$ cat src/rtl/shift_reg_pkg.sv
// Shared definitions for the universal shift register: mode codes, burst
// FSM states and the single-step next-value function.
package shift_reg_pkg;

  localparam logic [2:0] MODE_HOLD = 3'd0;
  localparam logic [2:0] MODE_SHL  = 3'd1;
  localparam logic [2:0] MODE_SHR  = 3'd2;
  localparam logic [2:0] MODE_ROL  = 3'd3;
  localparam logic [2:0] MODE_ROR  = 3'd4;
  localparam logic [2:0] MODE_LOAD = 3'd5;

  // Widest register the shared function can operate on.
  localparam int MAX_W = 32;

  typedef enum logic {
    ST_IDLE = 1'b0,
    ST_BUSY = 1'b1
  } burst_state_e;

  // One operation on a w-bit value held in the low bits of a MAX_W vector.
  // Codes 6 and 7 fall through to HOLD.
  function automatic logic [MAX_W-1:0] next_q(
    input logic [2:0]       op,
    input logic [MAX_W-1:0] q,
    input logic             sin_lsb,
    input logic             sin_msb,
    input logic [MAX_W-1:0] d,
    input int unsigned      w
  );
    logic [MAX_W-1:0] mask;
    logic [MAX_W-1:0] qm;
    logic [MAX_W-1:0] top_bit;
    logic [MAX_W-1:0] low_bit;
    // For w == MAX_W the shift yields zero and the subtraction wraps to all ones.
    mask    = (MAX_W'(1) << w) - MAX_W'(1);
    qm      = q & mask;
    top_bit = (qm >> (w - 1)) & MAX_W'(1);
    low_bit = qm & MAX_W'(1);
    case (op)
      MODE_SHL:  next_q = ((qm << 1) | MAX_W'(sin_lsb)) & mask;
      MODE_SHR:  next_q = (qm >> 1) | (MAX_W'(sin_msb) << (w - 1));
      MODE_ROL:  next_q = ((qm << 1) | top_bit) & mask;
      MODE_ROR:  next_q = (qm >> 1) | (low_bit << (w - 1));
      MODE_LOAD: next_q = d & mask;
      default:   next_q = qm;
    endcase
  endfunction

endpackage

$ cat src/rtl/shift_burst_ctrl.sv
// Burst controller: decides on which edges the register steps and with which op.
//
//   state   | meaning
//   --------+-----------------------------------------------------------
//   ST_IDLE | single-step via en, or accept a start request
//   ST_BUSY | burst running: latched op applied every edge, rem counts down
module shift_burst_ctrl
  import shift_reg_pkg::*;
#(
  parameter int CNT_W = 3
) (
  input  logic             clk_i,
  input  logic             rst_i,
  input  logic             en_i,
  input  logic [2:0]       mode_i,
  input  logic             start_i,
  input  logic [CNT_W-1:0] count_i,
  output logic             apply_o,
  output logic [2:0]       op_o,
  output logic             busy_o,
  output logic             done_o
);

  burst_state_e     state_q, state_d;
  logic [CNT_W-1:0] rem_q, rem_d;
  logic [2:0]       op_q, op_d;
  logic             done_q, done_d;

  // State, remaining count, latched op and completion pulse; reset aborts any burst.
  always_ff @(posedge clk_i) begin
    if (rst_i) begin
      state_q <= ST_IDLE;
      rem_q   <= '0;
      op_q    <= MODE_HOLD;
      done_q  <= 1'b0;
    end else begin
      state_q <= state_d;
      rem_q   <= rem_d;
      op_q    <= op_d;
      done_q  <= done_d;
    end
  end

  // Next-state logic; the first burst operation happens on the accepting edge.
  always_comb begin
    state_d = state_q;
    rem_d   = rem_q;
    op_d    = op_q;
    done_d  = 1'b0;
    apply_o = 1'b0;
    op_o    = mode_i;
    case (state_q)
      ST_IDLE: begin
        if (start_i) begin
          op_d = mode_i;
          if (count_i == '0) begin
            rem_d  = '0;
            done_d = 1'b1;
          end else begin
            apply_o = 1'b1;
            rem_d   = count_i - CNT_W'(1);
            if (count_i == CNT_W'(1)) begin
              done_d = 1'b1;
            end else begin
              state_d = ST_BUSY;
            end
          end
        end else if (en_i) begin
          apply_o = 1'b1;
        end
      end
      ST_BUSY: begin
        apply_o = 1'b1;
        op_o    = op_q;
        rem_d   = rem_q - CNT_W'(1);
        if (rem_q == CNT_W'(1)) begin
          state_d = ST_IDLE;
          done_d  = 1'b1;
        end
      end
      default: state_d = ST_IDLE;
    endcase
  end

  assign busy_o = (state_q == ST_BUSY);
  assign done_o = done_q;

endmodule

$ cat src/rtl/universal_shift_register.sv
// Universal shift register with burst engine; holds q and exposes serial taps
// so instances can be chained.
module universal_shift_register
  import shift_reg_pkg::*;
#(
  parameter int               WIDTH   = 4,
  parameter int               CNT_W   = 3,
  parameter logic [WIDTH-1:0] RST_VAL = '0
) (
  input  logic             clk_i,
  input  logic             rst_i,
  input  logic             en_i,
  input  logic [2:0]       mode_i,
  input  logic             sin_lsb_i,
  input  logic             sin_msb_i,
  input  logic [WIDTH-1:0] d_i,
  input  logic             start_i,
  input  logic [CNT_W-1:0] count_i,
  output logic [WIDTH-1:0] q_o,
  output logic             sout_msb_o,
  output logic             sout_lsb_o,
  output logic             busy_o,
  output logic             done_o
);

  logic             apply;
  logic [2:0]       op;
  logic [WIDTH-1:0] q_q, q_d;

  shift_burst_ctrl #(
    .CNT_W(CNT_W)
  ) u_ctrl (
    .clk_i   (clk_i),
    .rst_i   (rst_i),
    .en_i    (en_i),
    .mode_i  (mode_i),
    .start_i (start_i),
    .count_i (count_i),
    .apply_o (apply),
    .op_o    (op),
    .busy_o  (busy_o),
    .done_o  (done_o)
  );

  // Step the register only on edges the controller marks as applying.
  always_comb begin
    q_d = q_q;
    if (apply) begin
      q_d = WIDTH'(next_q(op, MAX_W'(q_q), sin_lsb_i, sin_msb_i, MAX_W'(d_i), WIDTH));
    end
  end

  // Register contents with synchronous reset.
  always_ff @(posedge clk_i) begin
    if (rst_i) begin
      q_q <= RST_VAL;
    end else begin
      q_q <= q_d;
    end
  end

  assign q_o        = q_q;
  assign sout_msb_o = q_q[WIDTH-1];
  assign sout_lsb_o = q_q[0];

endmodule
$ cat config.mk
export PLATFORM = asap7
export DESIGN_NAME = universal_shift_register
export DESIGN_NICKNAME = d
export VERILOG_FILES = /design/src/rtl/shift_reg_pkg.sv /design/src/rtl/shift_burst_ctrl.sv /design/src/rtl/universal_shift_register.sv
export SDC_FILE = /design/constraint.sdc
export NUM_CORES = 1
export LEC_CHECK = 0
export BUFFER_PORTS_ARGS = -buffer_cell BUFx2_ASAP7_75t_R
export CORE_MARGIN = 1.2
export CORE_UTILIZATION = 40
export CORNER = TC
export DETAILED_ROUTE_END_ITERATION = 12
export PLACE_DENSITY = 0.74
export SLEW_MARGIN = 20
export SYNTH_ARGS = -nofsm -noshare
export SYNTH_HDL_FRONTEND = slang
export SYNTH_SLANG_ARGS = --single-unit
$ cat constraint.sdc
# times in ps, capacitances in fF
create_clock -name clk_i -period 350 [get_ports clk_i]
set_input_delay 35 -clock clk_i [delete_from_list [all_inputs] [get_ports clk_i]]
set_output_delay 35 -clock clk_i [all_outputs]
set_load 1 [all_outputs]
==> impl_metrics.json, run 1 <==
{
  "status": "finished, final reports clean",
  "final-max-slew-violation-count": 0,
  "hold_path_end": "u_ctrl.rem_q[0]",
  "vias": 994,
  "peak_supply_drop_v": 0.00481,
  "synthSimpleGateAreaFrac_pct": 32.7,
  "avgRoutedWirePerCell_um": 1.40,
  "cts_root_buf": "BUFx2",
  "start_util_pct": 42.9,
  "core.rowCount": 20,
  "fin_clk_skew_ps": 3.00,
  "clock_sinks": 12,
  "synth-xor-area-share_pct": 2.44,
  "clock_tree.buffer_depth": 2,
  "p_leak_nw": 11.6,
  "synthesis.instances": 109,
  "setup_viol": 0,
  "critical_path.endpoint_type": "register",
  "total_drc_errors_in_the_routed_layout": 0,
  "dieArea_um2": 66.1,
  "cts.repair_timing.setup_buffer_count": 0,
  "num-fill-cells": 157,
  "nNetsFinal": 149,
  "main_combinational_cell_family_by_area_after_synthesis": "simple AND/OR/NAND/NOR gates",
  "timing.reg2reg.setup_slack_ps": 67,
  "worst_r2r_path_depth": 6,
  "timing.setup.tns_ps": 0,
  "i_o_buffers": 23,
  "area.growth.synth_to_final_pct": 20.0,
  "dp.final_hpwl_um": 205,
  "tightestPinTransition_ps": 80.6,
  "synth_adder_area_share_pct": 0,
  "synth-seq-area-share_pct": 26.6,
  "r2r-end": "q_o[2]",
  "antenna_cells": 0,
  "io_pins": 24,
  "floorplan.die.width_um": 8.13,
  "cts_buf_count": 3,
  "final_common_cell": "BUFx2",
  "worstPathRequired_ps": 380,
  "final_cell_mix": "BUFx2 (26), NAND2x1 (15), INVx1 (14)",
  "cts_max_level": 1,
  "achievable_frequency_ghz": 3.53,
  "grt.overflow.total": 0,
  "finalCritPeriodShare_pct": 80.9,
  "grt_usage_pct": 4.70,
  "yosysTopAreaCell": "DFFHQNx1",
  "cts_tree": "built",
  "cts.hold.buffers_added": 0,
  "hold_path.class": "input port to register",
  "wire_length_reported_by_the_detailed_router_um": 241,
  "ctsResizeCount": 0,
  "timing.final.hold_violations": 0,
  "cap_viol_max_count": 0,
  "layout-drive-gt1-share_pct": 40.9,
  "yosysTopAreaCellShare_pct": 26.6,
  "first_global_vias": 972,
  "total_power_divided_by_cell_area_nw_per_um2": 8250,
  "synth_top_cells_by_area": "DFFHQNx1 (27%), NAND2x1 (10%), AND3x1 (6.0%), AOI211x1 (5.3%), OA211x2 (5.3%)",
  "start_kind": "register",
  "synth-compound-area-share_pct": 28.1,
  "place_congestion": 0.462,
  "slew_headroom_pct": 74.8,
  "routed_via_density": 5.78,
  "post_synth_instance_area_um2": 13.1,
  "postSynthAreaPerCell_um2": 0.121,
  "criticalPathCategory": "register to register",
  "worst_r2r_startpoint": "u_ctrl.busy_o",
  "chipHeight_um": 8.13,
  "grt_max_degree": 13,
  "holdPathStages": 2,
  "detailedRoute.firstPassIterationCount": 2,
  "ys_types": 32,
  "period_needed_ps": 283,
  "clock_latency_ps": 41,
  "synth-warning-count": 1,
  "critical_path_arrival_ps": 313,
  "drt_first_iter_violations": 5,
  "core_um2": 30.6,
  "mappedNetlistNets": 125,
  "grt_first_pass_wirelength_um": 406,
  "rsz0062_at_grt": "false",
  "synth-seq-cells": 12,
  "ant_nets_after_route": 0,
  "holdCritStartpoint": "rst_i",
  "clkSlewWorstSetupHoldPaths_ps": 23,
  "final_critical_path_setup_slack_ps": 67.0,
  "placement.setup.worst_slack_ps": 65.5,
  "critical_path.max_fanout": 12
}
-- cells by family after synthesis --
group                  Yosys count
AO/OA/AOI/OAI                   29
XOR/XNOR                         2
buffers and inverters           20
flip-flops                      12
AND/OR/NAND/NOR                 46
-- state kept, by name, indices dropped and copies added (netlist names) --
| register | count |
|---|---|
| u_ctrl.done_o | 1 |
| u_ctrl.op_q | 3 |
| q_o | 4 |
| u_ctrl.rem_q | 3 |
| u_ctrl.busy_o | 1 |
-- final cells by class --
class / instances / area, um^2 / share of cell area (%)
tap: 40 / 1.17 / 7.40
sequential: 12 / 3.50 / 22.2
timing repair buffer: 24 / 1.76 / 11.2
multi-input combinational: 77 / 8.31 / 52.7
clock buffer: 4 / 0.335 / 2.13
inverter: 15 / 0.685 / 4.35
-- synth_stat cells (all sizes together) --
cell type and count:
OA211 6, OAI21 1, XNOR2 1, AND3 11, AO32 2, AOI22 1, INV 15, OAI22 1
BUF 5, AOI21 1, OR3 1, AO22 1, AO21 6, OR2 3, AO221 1, AOI221 1
NAND2 18, XOR2 1, NOR2 3, AND2 5, OA21 3, DFFHQN 12, AOI211 4, OR4 3
OA31 1, AND4 2
-- layer usage --
layer  vias up  wire, um  global-route usage [%]
M7           -         0                       0
M1         425         -                       -
M6           0         0                       0
M4          14        22                    2.46
M3          61       111                    8.99
M5           0        12                    1.57
M2         494        94                    9.96
-- worst max path at each step --
stage	from	end	slack, ps	depth (start not counted)
after global routing	u_ctrl.busy_o	q_o[1]	56	6
after detailed placement	u_ctrl.busy_o	q_o[2]	66	6
after global placement	u_ctrl.busy_o	q_o[1]	72	6
after CTS	u_ctrl.busy_o	q_o[2]	68	6
after floorplan	u_ctrl.busy_o	q_o[1]	98	7
final	u_ctrl.busy_o	q_o[2]	67	6
-- through the flow --
| stage | total power, mW | hold slack, ps | area [um^2] | util (%) | cells |
|---|---|---|---|---|---|
| floorplan | 0.0965 | 30.7 | 13.1 | - | 109 |
| global placement | 0.104 | 57.2 | 15.4 | 50.4 | 168 |
| detailed placement | 0.104 | 57.6 | 15.4 | 50.4 | 168 |
| CTS | 0.131 | 8.26 | 15.8 | 51.5 | 172 |
| global route | 0.135 | 6.57 | 15.8 | 51.5 | 172 |
| finish | 0.130 | 8.31 | 15.8 | 51.5 | 172 |
-- power breakdown --
| part | internal [mW] | total, mW | switching [mW] | leakage (nW) |
|---|---|---|---|---|
| Clock | 0.0140 | 0.0275 | 0.0136 | 0.341 |
| Combinational | 0.0248 | 0.0499 | 0.0251 | 8.56 |
| Sequential | 0.0472 | 0.0526 | 0.00542 | 2.71 |
| Total | 0.0860 | 0.130 | 0.0441 | 11.6 |
-- critical path, stage by stage, from the launching register on --
cell and delay [ps]:
DFFHQNx1 63, INVx3 27, OR2x2 37, AOI22x1 29
AO221x1 60, OR4x1 26, AND3x2 28
Power figures use the tool's default switching activity.
==> run 2: changes to the inputs <==
Clock period 350 ps to 284 ps, I/O delays scaled along.
==> run 2 against run 1 <==
Compared with the run above:
- via count rose by 0.60%
- final area rose by 0.37%
- largest power group unchanged
- clock power barely moved
- critical endpoint is now q_o[1]
- largest cell class unchanged
- clock skew fell by 0.58 ps
- sequential power rose by 23%
- core utilization rose by 0.19 points
- setup slack got worse by 49 ps
- global-route usage barely moved
==> impl_metrics.json, run 2 (synthesized netlist as in run 1, its figures left out) <==
{
  "slew_headroom_pct": 74.3,
  "nNetsFinal": 151,
  "core_um2": 30.6,
  "fin_total_pwr_mw": 0.155,
  "wire_length_reported_by_the_detailed_router_um": 242,
  "p_leak_nw": 11.7,
  "final-max-slew-violation-count": 0,
  "grt_max_degree": 11,
  "io_pins": 24,
  "drt_first_iter_violations": 26,
  "rsz0062_at_grt": "false",
  "period_needed_ps": 267,
  "layout-drive-gt1-share_pct": 41.4,
  "final_common_cell": "BUFx2",
  "antenna_cells": 0,
  "critical_path_arrival_ps": 297,
  "grt_first_pass_wirelength_um": 408,
  "detailedRoute.firstPassIterationCount": 3,
  "start_util_pct": 42.9,
  "timing.setup.tns_ps": 0,
  "critical_path.max_fanout": 9,
  "final_cell_mix": "BUFx2 (26), NAND2x1 (15), INVx1 (14)",
  "fin_area_um2": 15.8,
  "status": "finished, final reports clean",
  "cts.repair_timing.setup_buffer_count": 0,
  "wl_m3_um": 109,
  "dieArea_um2": 66.1,
  "criticalPathCategory": "register to register",
  "area.growth.synth_to_final_pct": 20.4,
  "worstPathRequired_ps": 314,
  "hold_path.class": "input port to register",
  "crit_start": "u_ctrl.busy_o",
  "total_drc_errors_in_the_routed_layout": 0,
  "floorplan.die.width_um": 8.13,
  "grt_usage_pct": 4.69,
  "largest_register_ff_count": 4,
  "clock_sinks": 12,
  "routed_via_density": 5.78,
  "tightestPinTransition_ps": 82.2,
  "placement.setup.worst_slack_ps": 14.1,
  "clkSlewWorstSetupHoldPaths_ps": 22,
  "avgRoutedWirePerCell_um": 1.40,
  "ctsResizeCount": 0,
  "first_global_vias": 992,
  "cts_root_buf": "BUFx2",
  "placed_cells_incl_taps": 170,
  "ant_nets_after_route": 0,
  "cts.hold.buffers_added": 0,
  "critical_path.endpoint_type": "register",
  "dp.final_hpwl_um": 206,
  "cts_buf_count": 3,
  "postPlaceCellArea_um2": 15.6,
  "fin_clk_skew_ps": 2.42,
  "peak_supply_drop_v": 0.00488,
  "routedLengthm2_um": 94,
  "place_congestion": 0.464,
  "chipHeight_um": 8.13,
  "finalCritPeriodShare_pct": 93.8,
  "stdcell_count": 173,
  "cap_viol_max_count": 0,
  "core.rowCount": 20,
  "cts_tree": "built",
  "setup_viol": 0,
  "start_kind": "register",
  "vias": 1000,
  "timing.final.hold_violations": 0,
  "i_o_buffers": 23,
  "detailroute.wirelength.m4_um": 22,
  "holdCritStartpoint": "rst_i",
  "achievable_frequency_ghz": 3.75,
  "cts_max_level": 1,
  "total_power_divided_by_cell_area_nw_per_um2": 9790,
  "final_critical_path_setup_slack_ps": 17.5,
  "grt.overflow.total": 0,
  "worst_r2r_startpoint": "u_ctrl.busy_o",
  "clock_tree.buffer_depth": 2,
  "clock_latency_ps": 41
}
==> run 2: routing by layer <==
layer	GRT usage, %	part of all wire [%]	vias to the layer above
M1	-	-	428
M2	9.83	39	497
M3	8.66	45	58
M4	1.85	9.1	17
M5	2.71	6.2	0
M6	0	0	0
M7	0	0	-
==> run 2: layout make-up <==
class                   instances  area, um^2
fillers                       162        14.8
multi-input cells              77        8.31
flip-flops and latches         12        3.50
repair buffers                 26        1.94
well taps                      40        1.17
inverters                      15       0.685
clock buffers                   3       0.219
==> run 2: worst max-delay path, cell delays in order (launching register included) <==
cell	delay (ps)
DFFHQNx1	62
INVx3	27
OR2x2	34
AND4x1	30
AO221x1	48
OR4x1	26
AND3x2	27
==> run 2: metrics by stage <==
| stage | utilization (%) | hold WS, ps |
|---|---|---|
| floorplan | - | 24.1 |
| global placement | 51.0 | 50.6 |
| detailed placement | 51.0 | 50.3 |
| CTS | 51.7 | 2.77 |
| global route | 51.7 | 2.81 |
| finish | 51.7 | 3.16 |
==> run 2: where the power goes <==
part	switching (mW)	internal, mW
Clock	0.0165	0.0109
Combinational	0.0309	0.0316
Sequential	0.00666	0.0582
Total	0.0541	0.101
==> run 2: final timing paths <==
| kind | to | cells after the start | slack (ps) |
|---|---|---|---|
| max | q_o[1] | 6 | 17 |
| min reg2reg | q_o[2] | 2 | 73 |
| min | u_ctrl.rem_q[0] | 2 | 3 |
| max reg2reg | q_o[1] | 6 | 17 |
==> run 3: changes to the inputs <==
Settings changed: PLACE_DENSITY 0.74 to default, PLACE_DENSITY_LB_ADDON from default to 0.1.
==> run 3 against run 2 <==
Compared with the run above:
- setup slack improved by 1.9 ps
- non-clock buffer count rose by 1
- combinational power up 1%
- power down 0.34%
- first-iteration DRC count fell by 15%
- via count up 1.3%
- critical endpoint is now q_o[2]
==> impl_metrics.json, run 3 (synthesized netlist as in run 1, its figures left out) <==
{
  "groute.layer.m2.usage_pct": 9.31,
  "core.rowCount": 20,
  "critical-path-max-stage-delay_ps": 63,
  "global_route.usage.m4_pct": 2.21,
  "i_o_buffers": 23,
  "grt_max_degree": 11,
  "area.growth.synth_to_final_pct": 21.2,
  "critical_path.max_fanout": 10,
  "cts_max_level": 1,
  "achievable_frequency_ghz": 3.78,
  "first_global_vias": 1042,
  "cap_viol_max_count": 0,
  "buf_inv_stages_crit_path": 2,
  "total_drc_errors_in_the_routed_layout": 0,
  "dieArea_um2": 66.1,
  "nNetsFinal": 152,
  "cts_root_buf": "BUFx2",
  "largest_register_ff_count": 4,
  "power.share.switching_pct": 34.3,
  "ctsResizeCount": 0,
  "grt.overflow.total": 0,
  "critical_path.endpoint_type": "register",
  "drt_first_iter_violations": 22,
  "clock_sinks": 12,
  "tightestPinTransition_ps": 81.3,
  "criticalPathCategory": "register to register",
  "routedLengthm2_um": 95,
  "total_power_divided_by_cell_area_nw_per_um2": 9690,
  "slew_headroom_pct": 74.6,
  "detailedRoute.firstPassIterationCount": 2,
  "path_depth": 7,
  "clkSlewWorstSetupHoldPaths_ps": 21,
  "chipHeight_um": 8.13,
  "globalRoute.busiestLayer": "M2",
  "placed_cells_incl_taps": 171,
  "holdCritStartpoint": "rst_i",
  "clock_power_share_pct": 17.0,
  "crit_start": "u_ctrl.busy_o",
  "stdcell_count": 174,
  "routed_via_density": 5.82,
  "period_needed_ps": 265,
  "place_congestion": 0.457,
  "timing.final.hold_violations": 0,
  "worstPathRequired_ps": 322,
  "hold_path.class": "input port to register",
  "final_common_cell": "BUFx2",
  "final-max-slew-violation-count": 0,
  "cts_buf_count": 3,
  "timing.setup.tns_ps": 0,
  "timing.critical_path.max_delay_family": "simple AND/OR/NAND/NOR gates",
  "start_util_pct": 42.9,
  "detailroute.wirelength.m4_um": 17,
  "avgRoutedWirePerCell_um": 1.40,
  "start_kind": "register",
  "share_comb_of_total_power_pct": 41.0,
  "switching_power_mw": 0.0529,
  "antenna_cells": 0,
  "worst_r2r_startpoint": "u_ctrl.busy_o",
  "cts.repair_timing.setup_buffer_count": 0,
  "critical-path-slowest-cell": "DFFHQNx1",
  "power.share.sequential_pct": 42.0,
  "rsz0062_at_grt": "false",
  "status": "finished, final reports clean",
  "io_pins": 24,
  "vias": 1013,
  "path_cells": "INVx3 -> BUFx3 -> NAND2x2 -> AOI22x1 -> AO221x2 -> OR4x1 -> AND3x2",
  "cts_tree": "built",
  "timing.reg2reg.setup_slack_ps": 19,
  "peak_supply_drop_v": 0.00431,
  "ant_nets_after_route": 0,
  "clock_latency_ps": 40,
  "setup_viol": 0,
  "wl_m3_um": 110,
  "worst_r2r_path_depth": 7,
  "use_m3_pct": 9.18,
  "fin_clk_skew_ps": 2.17,
  "finalCritPeriodShare_pct": 93.2,
  "dp.final_hpwl_um": 204,
  "cts.hold.buffers_added": 0,
  "floorplan.die.width_um": 8.13,
  "grt_usage_pct": 4.75,
  "layout-drive-gt1-share_pct": 42.5,
  "critical_path_arrival_ps": 302,
  "holdPathStages": 2,
  "grt_first_pass_wirelength_um": 413,
  "clock_tree.buffer_depth": 2,
  "final_cell_mix": "BUFx2 (26), NAND2x1 (15), INVx1 (14)",
  "core_um2": 30.6,
  "power.internal_mw": 0.101,
  "wire_length_reported_by_the_detailed_router_um": 243,
  "p_leak_nw": 11.9
}
[run 3: area by class of cell]
cell class | count | area, um^2
Clock buffer | 3 | 0.219
Tap cell | 40 | 1.17
Inverter | 15 | 0.685
Multi-Input combinational cell | 77 | 8.33
Timing Repair Buffer | 27 | 2.03
Fill cell | 178 | 14.7
Sequential cell | 12 | 3.50
[run 3: worst reg2reg max path: cells and delay by family (launching register included)]
| kind | cells | stage delay (ps) |
|---|---|---|
| DFF | 1 | 63 |
| AOI/OAI and AO/OA | 2 | 69 |
| buffers and inverters | 2 | 53 |
| and+or+nand+nor | 3 | 77 |
[run 3: worst paths after layout]
check | endpoint
min reg2reg | q_o[2]
max | q_o[2]
min | u_ctrl.rem_q[0]
max reg2reg | q_o[2]
[run 3: through the flow]
step / util, % / area, um^2 / worst slack [ps] / hold WS, ps / power (mW)
CTS: 52.0 / 15.9 / 8.40 / 3.97 / 0.156
floorplan: - / 13.1 / 31.5 / 24.1 / 0.119
finish: 52.0 / 15.9 / 19.4 / 4.54 / 0.154
detailed placement: 51.2 / 15.7 / 11.4 / 51.5 / 0.130
global placement: 51.2 / 15.7 / 16.5 / 50.4 / 0.130
global route: 52.0 / 15.9 / 7.01 / 3.63 / 0.161
[run 3: layer usage]
metal  vias to the layer above  part of all wire, %
M7                           -                    0
M6                           0                    0
M5                           0                  7.8
M4                          17                  7.0
M3                          44                   45
M2                         522                   39
M1                         430                    -
[run 3: power groups by stage]
stage | logic (mW) | clock network [mW] | registers (mW)
detailed placement | 0.0633 | 0 | 0.0668
global placement | 0.0631 | 0 | 0.0669
finish | 0.0632 | 0.0263 | 0.0648
floorplan | 0.0528 | 0 | 0.0661
global route | 0.0670 | 0.0288 | 0.0653
CTS | 0.0636 | 0.0270 | 0.0649
